$ cat config.mk
export PLATFORM = ihp-sg13g2
export DESIGN_NAME = pc_fetch_unit
export DESIGN_NICKNAME = d
export VERILOG_FILES = /design/src/rtl/pc_fetch_unit_pkg.sv /design/src/rtl/pc_redirect_arb.sv /design/src/rtl/pc_fetch_unit.sv
export SDC_FILE = /design/constraint.sdc
export NUM_CORES = 1
export LEC_CHECK = 0
export BUFFER_PORTS_ARGS = -buffer_cell sg13g2_buf_4
export CAP_MARGIN = 40
export CORE_ASPECT_RATIO = 2
export CORE_MARGIN = 20
export CORE_UTILIZATION = 45
export DETAILED_ROUTE_END_ITERATION = 10
export PLACE_DENSITY = 0.7
export SKIP_LAST_GASP = 1
export SYNTH_ARGS = -nofsm -noshare
export SYNTH_HDL_FRONTEND = slang
export SYNTH_SLANG_ARGS = --single-unit
$ cat constraint.sdc
create_clock -name clk -period 3.35 [get_ports clk]
set_input_delay 0.67 -clock clk [delete_from_list [all_inputs] [get_ports clk]]
set_output_delay 0.67 -clock clk [all_outputs]
set_load 0.1 [all_outputs]
$ cat src/rtl/pc_fetch_unit_pkg.sv
// Shared types and constants for the IF-stage program-counter unit.
// Holds the FSM state encoding, the redirect-source tags and the PC step/reset defaults.
package pc_fetch_unit_pkg;

    typedef enum logic [1:0] {
        ST_BOOT  = 2'd0,
        ST_RUN   = 2'd1,
        ST_REDIR = 2'd2
    } state_e;

    typedef enum logic [1:0] {
        SRC_NONE   = 2'd0,
        SRC_JUMP   = 2'd1,
        SRC_BRANCH = 2'd2
    } src_e;

    localparam int unsigned PC_INC           = 4;
    localparam logic [31:0] RESET_PC_DEFAULT = 32'h0000_0000;

    function automatic logic is_misaligned(input logic [1:0] lsb);
        return lsb != 2'b00;
    endfunction

endpackage

$ cat src/rtl/pc_redirect_arb.sv
// Redirect arbiter: picks branch over jump and parks one redirect while the pipe is stalled.
// A live input redirect in the first unstalled cycle wins over the parked one, which is then discarded.
module pc_redirect_arb
    import pc_fetch_unit_pkg::*;
#(
    parameter int PC_WIDTH = 32
) (
    input  logic                clk,
    input  logic                reset,
    input  logic                stall_i,
    input  logic                jump_valid_i,
    input  logic [PC_WIDTH-1:0] jump_target_i,
    input  logic                branch_valid_i,
    input  logic [PC_WIDTH-1:0] branch_target_i,
    output logic                redir_valid_o,
    output logic [PC_WIDTH-1:0] redir_target_o,
    output src_e                redir_src_o
);

    logic                pend_valid_q;
    src_e                pend_src_q;
    logic [PC_WIDTH-1:0] pend_target_q;
    logic                take_branch;
    logic                take_jump;

    // A jump never displaces a parked branch: the branch belongs to the older instruction.
    assign take_branch = stall_i && branch_valid_i;
    assign take_jump   = stall_i && jump_valid_i && !branch_valid_i &&
                         !(pend_valid_q && (pend_src_q == SRC_BRANCH));

    // NOTE: every output gets a default before the if-chain so no latch is inferred.
    always_comb begin
        redir_valid_o  = 1'b0;
        redir_target_o = branch_target_i;
        redir_src_o    = SRC_NONE;
        if (!stall_i) begin
            if (branch_valid_i) begin
                redir_valid_o  = 1'b1;
                redir_target_o = branch_target_i;
                redir_src_o    = SRC_BRANCH;
            end else if (jump_valid_i) begin
                redir_valid_o  = 1'b1;
                redir_target_o = jump_target_i;
                redir_src_o    = SRC_JUMP;
            end else if (pend_valid_q) begin
                redir_valid_o  = 1'b1;
                redir_target_o = pend_target_q;
                redir_src_o    = pend_src_q;
            end
        end
    end

    always_ff @(posedge clk) begin
        if (reset) begin
            pend_valid_q <= 1'b0;
            pend_src_q   <= SRC_NONE;
        end else if (!stall_i) begin
            pend_valid_q <= 1'b0;
            pend_src_q   <= SRC_NONE;
        end else if (take_branch) begin
            pend_valid_q <= 1'b1;
            pend_src_q   <= SRC_BRANCH;
        end else if (take_jump) begin
            pend_valid_q <= 1'b1;
            pend_src_q   <= SRC_JUMP;
        end
    end

    // NOTE: the parked target is plain datapath qualified by pend_valid_q, so it carries no reset.
    always_ff @(posedge clk) begin
        if (take_branch) begin
            pend_target_q <= branch_target_i;
        end else if (take_jump) begin
            pend_target_q <= jump_target_i;
        end
    end

endmodule

$ cat src/rtl/pc_fetch_unit.sv
// IF-stage PC owner: sequences the fetch PC through BOOT/RUN/REDIR and applies jump/branch redirects.
// Build macro DELAY_SLOT_EN: when defined, jumps keep their delay slot (no flush, no REDIR bubble).
module pc_fetch_unit
    import pc_fetch_unit_pkg::*;
#(
    parameter int                  PC_WIDTH = 32,
    parameter logic [PC_WIDTH-1:0] RESET_PC = PC_WIDTH'(RESET_PC_DEFAULT),
    parameter int                  IMEM_AW  = 10
) (
    input  logic                clk,
    input  logic                reset,
    input  logic                inStall,
    input  logic                inJumpValid,
    input  logic [PC_WIDTH-1:0] inJumpTarget,
    input  logic                inBranchValid,
    input  logic [PC_WIDTH-1:0] inBranchTarget,
    output logic [PC_WIDTH-1:0] outPc,
    output logic [PC_WIDTH-1:0] outPostPc,
    output logic [IMEM_AW-1:0]  outImemAddr,
    output logic                outFetchValid,
    output logic                outFlushIFID,
    output logic                outMisaligned
);

`ifdef DELAY_SLOT_EN
    localparam bit DELAY_SLOT = 1'b1;
`else
    localparam bit DELAY_SLOT = 1'b0;
`endif

    state_e              state_q;
    logic [PC_WIDTH-1:0] pc_q;
    logic                misaligned_q;

    logic                redir_valid;
    logic [PC_WIDTH-1:0] redir_target;
    src_e                redir_src;
    logic [PC_WIDTH-1:0] post_pc;
    logic [PC_WIDTH-1:0] applied_target;
    logic                flush_now;

    pc_redirect_arb #(
        .PC_WIDTH (PC_WIDTH)
    ) u_arb (
        .clk             (clk),
        .reset           (reset),
        .stall_i         (inStall),
        .jump_valid_i    (inJumpValid),
        .jump_target_i   (inJumpTarget),
        .branch_valid_i  (inBranchValid),
        .branch_target_i (inBranchTarget),
        .redir_valid_o   (redir_valid),
        .redir_target_o  (redir_target),
        .redir_src_o     (redir_src)
    );

    assign post_pc        = pc_q + PC_WIDTH'(PC_INC);
    assign applied_target = {redir_target[PC_WIDTH-1:2], 2'b00};
    // With a delay slot the instruction behind a jump is architecturally live, so only branches squash.
    assign flush_now      = redir_valid && !(DELAY_SLOT && (redir_src == SRC_JUMP));

    always_ff @(posedge clk) begin
        if (reset) begin
            state_q      <= ST_BOOT;
            pc_q         <= RESET_PC;
            misaligned_q <= 1'b0;
        end else begin
            misaligned_q <= 1'b0;
            if (!inStall) begin
                if (redir_valid) begin
                    pc_q         <= applied_target;
                    misaligned_q <= is_misaligned(redir_target[1:0]);
                    state_q      <= flush_now ? ST_REDIR : ST_RUN;
                end else begin
                    case (state_q)
                        ST_BOOT:  state_q <= ST_RUN;
                        ST_RUN:   pc_q    <= post_pc;
                        ST_REDIR: begin
                            pc_q    <= post_pc;
                            state_q <= ST_RUN;
                        end
                        default:  state_q <= ST_BOOT;
                    endcase
                end
            end
        end
    end

    assign outPc         = pc_q;
    assign outPostPc     = post_pc;
    assign outImemAddr   = pc_q[IMEM_AW+1:2];
    assign outFlushIFID  = (state_q != ST_RUN) || flush_now;
    assign outFetchValid = (state_q == ST_RUN) && !inStall && !flush_now;
    assign outMisaligned = misaligned_q;

endmodule
### After elaboration in Yosys (flattened, before gate mapping)

Cells that the tools add are included.

* add/subtract/negate cells: 1
* equal/unequal tests: 5
* muxes and demuxes: 18
* bitwise operators: 2
* reductions and logical operators: 23

Operators with widths (count)
* $mux 32: 8
* $add 32x3->32 const B: 1
* $logic_and 1x1->1: 7
* $mux 1: 6
* $mux 2: 3
* $reduce_bool 2->1: 3
* $reduce_or 2->1: 3
* $reduce_or 3->1: 2
* $eq 2x2->1 const B: 2
* $logic_not 1->1: 4
* $pmux 2 s2: 1
* $reduce_and 2->1: 2
* $eq 2x1->1 const B: 1
* $logic_not 2->1: 1
* $ne 2x1->1 const B: 1
* $ne 2x2->1 const B: 1
* $not 1->1: 2
* $logic_or 1x1->1: 1

* bits in registers: 70
* bits of input ports: 69
* output and inout bits: 77
* word-level logic and storage cells: 56

### Depth between registers and ports, before layout

Gate-level depths: netlist (run 1).

* word-level depth: 6
* mapped depth: 8
* depth with buffers taken out: 5

### Hierarchy

A second synthesis (run 1) with hierarchy kept.

* cell total of the unflattened synthesis: 599
* area, all modules: 9124.8 um^2

Modules (own cells, without submodules)
* pc_fetch_unit: times used 1, cells each 355, area each 4842.1 um^2, sequential area each 1616.6 um^2
* pc_redirect_arb: times used 1, cells each 244, area each 4282.6 um^2, sequential area each 1714.6 um^2

### Worst setup path before layout (run 1)

OpenSTA, ideal clock, no wires.

* path type: input to output
* from: in inBranchValid
* to: out outFetchValid
* data arrival time: 2936 ps
* required time: 2680 ps
* slack: -256 ps
* stages on the path: 7
* buffers on the path: 3
* cells stage by stage: buf_2 nor3_1 or2_1 buf_2 buf_2 nand3b_1 nor2_1

* word-level cells in the longest chain between the ends: 4

Ends and longest elaborated chain
* from (decl): RTL line pc_fetch_unit.sv:15 `input logic inBranchValid,`
* $mux 1: RTL line pc_redirect_arb.sv:37 `if (branch_valid_i) begin`
* $mux 1: RTL line pc_redirect_arb.sv:36 `if (!stall_i) begin`
* $logic_not 1->1: RTL line pc_fetch_unit.sv:93 `assign outFetchValid = (state_q == ST_RUN) && !inStall && !flush_now;`
* $logic_and 1x1->1: RTL line pc_fetch_unit.sv:93
* to (decl): RTL line pc_fetch_unit.sv:20 `output logic outFetchValid,`

Every way passes these cells.

### Final worst setup path (run 1)

* from: reg pc_q[4] (netlist: outPc[4])
* to: out outPostPc[30]

* word-level cells in the longest chain between the ends: 1

Ends and longest elaborated chain
* from (decl): RTL line pc_fetch_unit.sv:32 `logic [PC_WIDTH-1:0] pc_q;`
* from (signal assigned): RTL line pc_fetch_unit.sv:71 `pc_q <= applied_target;`
* from (signal assigned): RTL line pc_fetch_unit.sv:77 `ST_RUN: pc_q <= post_pc;`
* from (signal assigned): RTL line pc_fetch_unit.sv:79 `pc_q <= post_pc;`
* $add 32x3->32: RTL line pc_fetch_unit.sv:57 `assign post_pc = pc_q + PC_WIDTH'(PC_INC);`
* to (decl): RTL line pc_fetch_unit.sv:18 `output logic [PC_WIDTH-1:0] outPostPc,`

Every way passes these cells.

==> metrics.cfg, run 1 <==
[critical_path]
timing.setup.critical_path_class=register to primary output
rr_worst_depth=6
timing.critical_path.buf_inv=2
crit_path_max_fanout=8
worstSetupPathDepth=7
worstPathCellList=nand4_1, nor4_2, buf_1, nand3_1, nor2_1, xor2_1, buf_4
critPathTopFamily=simple AND/OR/NAND/NOR gates
req_time_crit_path_ns=2.68
worst_path_largest_cell_delay_ns=0.45
crit_path_top_delay_cell=nor4_2
critPathArrivalTime_ns=2.22
crit_path_end_kind=primary output
cp-start-kind=register

[global_route]
global_route_wire_length_before_repair_mm=35.17
grt_antenna_before_repair=0
grt_pass1_vias=5109
globalRouteTotalUtil_pct=9.689
grt_max_degree=17
globalRouteOverflowTotal=0

[synthesis]
synth_sequential_area_ratio_pct=38.04
post-synth-top-area-fraction_pct=38.04
synth.most_common_cell=a21oi_1
dominantRegCellSynth=dfrbpq_1
synth.avg_cell_area_um2=13.77
netlist_instances=636
synth_area_leader_cell=dfrbpq_1
top_cells_by_area_in_the_synthesized_netlist=dfrbpq_1, a21oi_1, o21ai_1, nor2_1, xnor2_1
yosysWarnings=1
synth.cell_area_um2=8758
netlist_top_cells_count=a21oi_1, dfrbpq_1, nor2_1, o21ai_1, buf_1
netlist-cell-type-count=30
postSynthRegisterBits=68

[clocking]
clkLatencyLatePin_ns=0.30
clockBufferDepth=2
clock_sink_count=68
cts_hold_buffers=0
clkSlewWorstSetupHoldPaths_ns=0.03
cts_tree=built
numCtsBuffers=17
cts.root.buffer_cell=buf_8
post-cts-setup-buffer-count=0
htreeDepth=4
ctsResizeCount=0

[flow_run]
number_of_max_capacitance_violations_reported=0

[floorplanning]
floorplan.initialDensity_pct=46.17
fp-row-count=51
floorplan.die.height_um=237.3
i_o_pin_cnt=146
floorplan.die_area_um2=32900
floorplan.core_area_um2=18970
die_w_um=138.6
well_tap_count=0

[power]
static-leakage-power_uw=0.5079
irDropWorstVdd_mv=3.063
p_per_area_nw_per_um2=237.2

[timing]
achievable-frequency_mhz=345.6
setup-violations-final=0
maxSlewViolCount=0
timing.final.crit_share_pct=86.38
min_period_ns=2.894
final.setup.tns_ns=0
max_slew_margin_pct=79.98
timing_hold_violations_final=0
fin_worst_skew_ns=0.008203
worst_slew_pin_tran_ns=0.5020
pins_over_their_fanout_limit=1
setup_repair_after_global_routing_missed_its_margin=no

[place]
place_hpwl_mm=18.48
routabilityCongestion=0.5495
portBuffers=141
placed_area_um2=11160
placed_cells_incl_taps=833

[final_layout]
fin_area_um2=11980
final_layout_size_suffix_gt1_share_pct=18.68
area_delta_synth_final_pct=36.77
n_antenna_cell=0
count_of_nets_after_finishing=921
post_layout_nonfiller_instances=862
fin_util_pct=63.15
layout.filler_cells=1070

[drt]
drc=0
dr_total_vias=5041
vias_per_std_cell=5.848
routed_wl_mm=22.87
drt_first_pass_iters=4
wl_per_cell_um=26.53
detailedRoute.firstIterationViolations=337
ant_nets=0

[worst_hold_path]
whs_path_depth=2
hold_class=register to register

[outcome]
status=complete, but fails checks
failing_checks=fanout limit

[flip-flops by register name, indices dropped and copies added, names as in the netlist]
| register | cells |
|---|---|
| outMisaligned | 1 |
| u_arb.pend_target_q | 32 |
| u_arb.pend_valid_q | 1 |
| state_q | 2 |
| u_arb.pend_src_q | 2 |
| outPc | 30 |
[stage by stage]
step / hold slack [ns] / power [uW] / setup slack (ns)
6_report: 0.3234 / 2841 / 0.4564
2_1_floorplan: 0.2851 / 1628 / 0.05618
3_3_place_gp: 0.3011 / 1796 / 0.8716
5_1_grt: 0.3459 / 2930 / 0.2769
4_1_cts: 0.3260 / 2849 / 0.4770
3_5_place_dp: 0.3170 / 1806 / 0.8099
[placed cells by master (no fill, tap or decap), types with 7 or more instances in the layout]
cell type / count
a21oi_1: 82
a221oi_1: 22
a22oi_1: 12
and2_1: 20
buf_1: 60
buf_16: 16
buf_4: 141
dfrbpq_1: 68
inv_1: 47
mux2_1: 13
nand2_1: 40
nand2b_1: 18
nand3_1: 21
nand4_1: 13
nor2_1: 55
nor3_1: 25
nor4_1: 7
o21ai_1: 53
tiehi: 68
xnor2_1: 27
xor2_1: 21
[routing by layer]
| metal | routed length (um) | up-vias | track usage (%) |
|---|---|---|---|
| Metal5 | 0 | - | 0 |
| Metal4 | 731 | 0 | 0.07210 |
| Metal3 | 10170 | 160 | 14.28 |
| Metal2 | 11960 | 2279 | 26.00 |
| Metal1 | - | 2602 | - |
[path summary, 6_finish.rpt]
kind / from / end / slack [ns]
max: outPc[4] / outPostPc[30] / 0.46
min: u_arb.pend_src_q[1] / u_arb.pend_src_q[1] / 0.32
max reg2reg: outPc[4] / outPc[21] / 1.48
min reg2reg: u_arb.pend_src_q[1] / u_arb.pend_src_q[1] / 0.32
[logic make-up after synthesis]
kind of cell	Yosys count	share of synthesized area, %
buf+inv	109	8.888
flops	68	38.04
compound gates	173	19.70
xor+xnor	48	7.956
other cells	2	0.1657
mux	13	2.693
simple gates	223	22.56
[worst min-delay path, stage by stage (launching register included)]
cell and delay (ns):
dfrbpq_1 0.18, nor2_1 0.07, nor3_1 0.04
[layout make-up]
cell class,count,area (um^2),area share (%)
Multi-Input combinational cell,457,4638,38.72
Clock inverter,12,65.32,0.5453
Inverter,35,190.5,1.590
Tie cell,72,522.5,4.362
Timing Repair Buffer,201,2482,20.72
Clock buffer,17,749.3,6.256
Sequential cell,68,3331,27.81
[power by group]
group	internal, uW	switching [uW]	total [uW]
Sequential	1190	44.5	1230
Combinational	184	381	565
Clock	725	315	1040
Total	2100	741	2840
Power figures use the tool's default switching activity.
==> run 2, diff against run 1 <==
--- a/config.mk
+++ b/config.mk
@@ -11,8 +11,9 @@
 export CORE_MARGIN = 20
 export CORE_UTILIZATION = 45
 export DETAILED_ROUTE_END_ITERATION = 10
-export PLACE_DENSITY = 0.7
+export PLACE_DENSITY = 0.69
 export SKIP_LAST_GASP = 1
 export SYNTH_ARGS = -nofsm -noshare
 export SYNTH_HDL_FRONTEND = slang
+export SYNTH_HIERARCHICAL = 1
 export SYNTH_SLANG_ARGS = --single-unit
==> run 2 against run 1 <==
The run still ends with fanout limit unresolved. Total power increased by 2.6%. Critical path depth did not move. Cell count shrank 2.6%. Sequential power hardly changed. Utilization down 0.34 points. Clock power hardly changed. Critical path type unchanged. Largest cell class unchanged. Largest power group unchanged. Highest routed layer unchanged.
==> metrics.cfg, run 2 <==
[outcome]
status=complete, but fails checks
failing_checks=fanout limit

[clocking]
htreeDepth=4  ; unchanged
cts_hold_buffers=0  ; unchanged
clockBufferDepth=2  ; unchanged
cts.root.buffer_cell=buf_8
clkLatencyLatePin_ns=0.30  ; about the same
post-cts-setup-buffer-count=0  ; unchanged
cts_tree=built
clock_sink_count=68  ; unchanged
clkSlewWorstSetupHoldPaths_ns=0.03  ; about the same
ctsResizeCount=0  ; unchanged
numCtsBuffers=17  ; unchanged

[final_layout]
count_of_nets_after_finishing=899  ; -2.4%
area_delta_synth_final_pct=36.19
n_antenna_cell=0  ; unchanged
layout.cells.most_common_list=buf_4, o21ai_1, mux2_1
final_layout_size_suffix_gt1_share_pct=19.76  ; +1.1 points
regMostFlops=u_arb/pend_target_q
mostFrequentLayoutCell=buf_4
largest_register_ffs=32  ; unchanged

[timing]
final.setup.tns_ns=0  ; unchanged
maxSlewViolCount=0  ; unchanged
timing.final.crit_share_pct=80.38  ; -6.0 points
max_slew_margin_pct=79.02  ; -0.97 points
achievable-frequency_mhz=371.4  ; +7.5%
setup_repair_after_global_routing_missed_its_margin=no
min_period_ns=2.693  ; -0.2010 ns
setup-violations-final=0  ; unchanged
fin_worst_skew_ns=0.007141  ; -0.001062 ns
worst_slew_pin_tran_ns=0.5262  ; +0.02421 ns
timing_hold_violations_final=0  ; unchanged
finalWorstSetupSlack_ns=0.6573  ; +0.2010 ns
pins_over_their_fanout_limit=1  ; unchanged

[power]
static-leakage-power_uw=0.5414  ; +6.6%
power.clock.fraction_pct=35.4  ; -1.2 points
p_per_area_nw_per_um2=235.4  ; -0.73%
power.switching_fraction_pct=26.36  ; +0.28 points
irDropWorstVdd_mv=3.069  ; +0.21%
p_switching_uw=768.7  ; +3.7%
sequentialPowerShare_pct=43.1  ; -0.4 points
comb_power_share_pct=21.6  ; +1.7 points
power_report.internal_total_uw=2147  ; +2.3%

[floorplanning]
die_w_um=140.5  ; +1.4%
floorplan.initialDensity_pct=46.12  ; -0.052 points
well_tap_count=0  ; unchanged
floorplan.core_area_um2=19720  ; +4.0%
fp-row-count=52  ; +2.0%
floorplan.die.height_um=241.0  ; +1.6%
i_o_pin_cnt=146  ; unchanged
floorplan.die_area_um2=33870  ; +3.0%

[global_route]
global_route_wire_length_before_repair_mm=37.69  ; +7.2%
globalRouteOverflowTotal=0  ; unchanged
globalRouteTotalUtil_pct=10.18  ; +0.49 points
grt_antenna_before_repair=0  ; unchanged
grt_pass1_vias=5285  ; +3.4%
grt_max_degree=17  ; unchanged

[drt]
detailedRoute.firstIterationViolations=405  ; +20%
drc=0  ; unchanged
routed_wl_mm=24.79  ; +8.4%
vias_per_std_cell=6.352  ; +8.6%
drt_first_pass_iters=5  ; +1
ant_nets=0  ; unchanged
wl_per_cell_um=29.51  ; +11%
dr_total_vias=5336  ; +5.9%

[critical_path]
critPathArrivalTime_ns=2.02  ; -0.20 ns
cp-start-kind=register
crit_path_end_kind=primary output
crit_path_max_fanout=8  ; unchanged
timing.setup.critical_path_class=register to primary output
req_time_crit_path_ns=2.68  ; about the same

[worst_hold_path]
hold_class=register to register

[place]
place_hpwl_mm=20.46  ; +11%
routabilityCongestion=0.5744  ; +4.5%
post-place-ws_ns=0.9603  ; +0.1504 ns
portBuffers=141  ; unchanged

[synthesis]
synth.avg_cell_area_um2=15.28  ; +11%
yosysWarnings=4  ; +3
netlist_instances=595  ; -6.4%
synth.cell_area_um2=9094  ; +3.8%

[flow_run]
number_of_max_capacitance_violations_reported=0  ; unchanged

## run 2: worst max-delay path, cell delays in order (launching register included)
cell and delay, ns:
dfrbpq_1 0.18, buf_1 0.17, and4_1 0.33, nand3_1 0.18, buf_1 0.18, nor4_1 0.30
xor2_1 0.19, buf_4 0.19
## run 2: metrics by stage
step	area [um^2]	std cells	util, %	power (uW)	hold WS, ns
after floorplan	9618	664	-	1699	0.2642
after global placement	11570	811	58.68	1880	0.2767
after detailed placement	11570	811	58.68	1891	0.2799
after CTS	12390	840	62.81	2930	0.3176
after global routing	12390	840	62.81	3013	0.3295
final	12390	840	62.81	2916	0.3169
## run 2: layout make-up
cell class,count,area (um^2)
Fill cell,1074,7334
Tie cell,72,522.5
Clock inverter,12,65.32
Multi-Input combinational cell,452,5122
Inverter,11,61.69
Clock buffer,17,749.3
Sequential cell,68,3331
Timing Repair Buffer,208,2533
## run 2: power groups by stage
stage               Sequential (uW)  Combinational [uW]  Clock [uW]
global placement               1260                 618           0
floorplan                      1340                 356           0
global route                   1260                 666        1080
detailed placement             1260                 626           0
finish                         1260                 629        1030
CTS                            1260                 629        1050
## run 2: path summary, 6_finish.rpt
check	from	endpoint	depth (start not counted)	slack, ns
min reg2reg	u_arb/pend_src_q[0]	u_arb/pend_src_q[0]	2	0.32
max reg2reg	u_arb/pend_valid_q	outPc[25]	10	1.43
max	outPc[4]	outPostPc[25]	7	0.66
min	u_arb/pend_src_q[0]	u_arb/pend_src_q[0]	2	0.32
## run 2: metal layers
metal	routed length (um)	share of wire, %	GRT usage [%]
Metal5	0	0	0
Metal3	10170	41	14.23
Metal2	13130	53	27.68
Metal4	1488	6.0	0.4952
==> run 3, diff against run 2 <==
--- a/config.mk
+++ b/config.mk
@@ -5,13 +5,14 @@
 export SDC_FILE = /design/constraint.sdc
 export NUM_CORES = 1
 export LEC_CHECK = 0
+export ABC_AREA = 1
 export BUFFER_PORTS_ARGS = -buffer_cell sg13g2_buf_4
 export CAP_MARGIN = 40
 export CORE_ASPECT_RATIO = 2
 export CORE_MARGIN = 20
 export CORE_UTILIZATION = 45
 export DETAILED_ROUTE_END_ITERATION = 10
-export PLACE_DENSITY = 0.69
+export PLACE_DENSITY = 0.72
 export SKIP_LAST_GASP = 1
 export SYNTH_ARGS = -nofsm -noshare
 export SYNTH_HDL_FRONTEND = slang
==> constraint.sdc (replaced) <==
create_clock -name clk -period 2.35 [get_ports clk]
set_input_delay 0.47 -clock clk [delete_from_list [all_inputs] [get_ports clk]]
set_output_delay 0.47 -clock clk [all_outputs]
set_load 0.1 [all_outputs]
==> run 3 against run 2 <==
The flow finishes with violations (fanout limit, setup timing). Final area up 3.8%. Non-clock buffer count up 59. Worst setup slack worse by 1.1 ns. Global-route usage down 0.68 points. Clock skew about the same. Register-to-register slack worse by 1.4 ns. Critical path type unchanged. Wire length down 8.7%. Hold slack worse by 0.017 ns. Sequential cell count unchanged.
==> metrics.cfg, run 3 <==
[floorplanning]
floorplan.die.height_um=237.8  ; -1.3%
die_w_um=138.9  ; -1.2%
i_o_pin_cnt=146  ; unchanged
floorplan.die_area_um2=33030  ; -2.5%
floorplan.core_area_um2=18970  ; -3.8%
floorplan.initialDensity_pct=46.41  ; +0.29 points
well_tap_count=0  ; unchanged
fp-row-count=51  ; -1.9%

[drt]
ant_nets=0  ; unchanged
detailedRoute.firstIterationViolations=301  ; -26%
drt_first_pass_iters=5  ; unchanged
wl_per_cell_um=22.64  ; -23%
drc=0  ; unchanged
wl_metal4_um=846  ; -43%
routed_wl_mm=22.64  ; -8.7%
wl_metal3_mm=9.526  ; -6.3%
drt-metal2-wl_mm=12.26  ; -6.7%
vias_per_std_cell=5.398  ; -15%
dr_total_vias=5398  ; +1.2%

[timing]
maxSlewViolCount=0  ; unchanged
timing.final.crit_share_pct=119.9
pins_over_their_fanout_limit=1  ; unchanged
achievable-frequency_mhz=354.9
finalWorstSetupSlack_ns=-0.4680  ; -1.125 ns
fin_worst_skew_ns=0.007356  ; +0.0002154 ns
setup_repair_after_global_routing_missed_its_margin=yes
min_period_ns=2.818
max_slew_margin_pct=89.01  ; +10 points
setup-violations-final=14  ; +14
timing_hold_violations_final=0  ; unchanged
worst_slew_pin_tran_ns=0.2755  ; -0.2507 ns

[critical_path]
critPathArrivalTime_ns=2.35  ; +0.33 ns
crit_path_top_delay_cell=dfrbpq_2
worstPathCellList=nand2_2, nor3_2, nand4_1, nor3_2, nand4_1, buf_2, nor3_2, nand4_1, nor3_2, nand4_1, nor3_2, buf_8, nand3_1, buf_1, nand2_2, nand2_2, buf_8
worst_reg2reg_path_endpoint=outPc[29]
crit_path_end_kind=primary output
crit_path_max_fanout=8  ; unchanged
launching_instance_or_port_of_the_critical_path=outPc[3]
req_time_crit_path_ns=1.88  ; -0.80 ns
reg2reg_from=outPc[3]
setup_slack_on_the_worst_flop_to_flop_path_ns=0.06  ; -1.37 ns
timing.critical_path.mode_cell=nor3_2
rr_worst_depth=20  ; +10
worst_path_largest_cell_delay_ns=0.19  ; -0.14 ns
critical_path.endpoint=outPostPc[30]
cp-start-kind=register
timing.setup.critical_path_class=register to primary output

[worst_hold_path]
hold_class=register to register
hold_start=u_arb/pend_target_q[11]

[final_layout]
layout.filler_cells=1004  ; -6.5%
mostFrequentLayoutCell=buf_4
final_layout_size_suffix_gt1_share_pct=23.90  ; +4.1 points
n_antenna_cell=0  ; unchanged
layout.cells.most_common_list=buf_4, buf_1, nand2_1
largest_register_ffs=32  ; unchanged
area_delta_synth_final_pct=45.96
post_layout_nonfiller_instances=1000  ; +19%
fin_area_um2=12850  ; +3.8%
count_of_nets_after_finishing=1056  ; +17%
regMostFlops=u_arb/pend_target_q

[clocking]
numCtsBuffers=17  ; unchanged
cts_hold_buffers=0  ; unchanged
clkLatencyLatePin_ns=0.30  ; about the same
cts_tree=built
clock_sink_count=68  ; unchanged
htreeDepth=4  ; unchanged
cts.root.buffer_cell=buf_8
clockBufferDepth=2  ; unchanged
clkSlewWorstSetupHoldPaths_ns=0.03  ; about the same

[global_route]
global_route.usage.metal2_pct=25.39  ; -2.3 points
globalRouteTotalUtil_pct=9.496  ; -0.68 points
globalRouteOverflowTotal=0  ; unchanged
global_route_wire_length_before_repair_mm=35.46  ; -5.9%
grt.metal3_usage_pct=13.85  ; -0.38 points
grt_max_degree=17  ; unchanged
grt_antenna_before_repair=0  ; unchanged
grt-busiest-layer=Metal2
grt_pass1_vias=5438  ; +2.9%
groute.layer.metal4.usage_pct=0.09674  ; -0.40 points

[synthesis]
yosysWarnings=4  ; unchanged
synth.cell_area_um2=8803  ; -3.2%
synth.avg_cell_area_um2=12.72  ; -17%
netlist_instances=692  ; +16%

[power]
static-leakage-power_uw=0.4773  ; -12%
irDropWorstVdd_mv=4.709  ; +53%
p_per_area_nw_per_um2=323.7  ; +38%

[place]
placed_cells_incl_taps=938  ; +16%
routabilityCongestion=0.5562  ; -3.2%
portBuffers=141  ; unchanged
placed_area_um2=11540  ; -0.25%
place_hpwl_mm=18.44  ; -9.9%

[outcome]
failing_checks=fanout limit, setup timing
status=complete, but fails checks

[flow_run]
number_of_max_capacitance_violations_reported=0  ; unchanged

==> run 3: how the worst min path moves through the flow <==
stage / slack [ns] / end / depth (start not counted)
final: 0.30 / u_arb/pend_target_q[11] / 2
after floorplan: 0.28 / u_arb/pend_target_q[30] / 2
after detailed placement: 0.29 / u_arb/pend_target_q[11] / 2
after global routing: 0.31 / u_arb/pend_target_q[29] / 2
after CTS: 0.30 / u_arb/pend_target_q[31] / 2
after global placement: 0.29 / u_arb/pend_target_q[28] / 2
==> run 3: layout make-up <==
| cell class | instances | area, um^2 | area share, % |
|---|---|---|---|
| Sequential cell | 68 | 3339 | 25.98 |
| Multi-Input combinational cell | 474 | 4447 | 34.61 |
| Inverter | 87 | 491.7 | 3.827 |
| Timing Repair Buffer | 267 | 3213 | 25.01 |
| Tie cell | 72 | 522.5 | 4.067 |
| Clock buffer | 20 | 771.1 | 6.001 |
| Clock inverter | 12 | 65.32 | 0.5083 |
==> run 3: routing by layer <==
metal   part of all wire, %  vias up
Metal5                0.044        -
Metal4                  3.7        3
Metal3                   42      158
Metal2                   54     2385
Metal1                    -     2852
==> run 3: critical path: cells and delay by family (launching register included) <==
family / cells / cell delay [ns]
DFF: 1 / 0.19
buffers and inverters: 4 / 0.45
and+or+nand+nor: 13 / 1.42
==> run 3: timing repair <==
| action | 4_1_cts | 5_1_grt |
|---|---|---|
| resized for setup | 19 | 14 |
| endpoints found under the setup margin | 14 | 29 |
| setup buffers | 34 | 25 |
| pin swaps | 4 | 9 |
| cloned | 0 | 0 |
==> run 3: through the flow <==
| stage | hold WS, ns | TNS, ns | total power (uW) | worst slack (ns) | utilization [%] |
|---|---|---|---|---|---|
| 4_1_cts | 0.3003 | -4.747 | 4170 | -0.4430 | 67.34 |
| 3_5_place_dp | 0.2918 | -0.8736 | 2651 | -0.1585 | 60.84 |
| 5_1_grt | 0.3089 | -8.529 | 4302 | -0.7312 | 67.74 |
| 6_report | 0.2996 | -3.934 | 4160 | -0.4680 | 67.74 |
| 3_3_place_gp | 0.2868 | -0.2420 | 2634 | -0.06996 | 60.84 |
| 2_1_floorplan | 0.2758 | -16.93 | 2387 | -1.050 | - |
==> run 3: where the power goes <==
group	switching (uW)	internal (uW)	total, uW
combinational	604	297	902
sequential	52.7	1720	1770
clock	440	1050	1490
total	1100	3060	4160
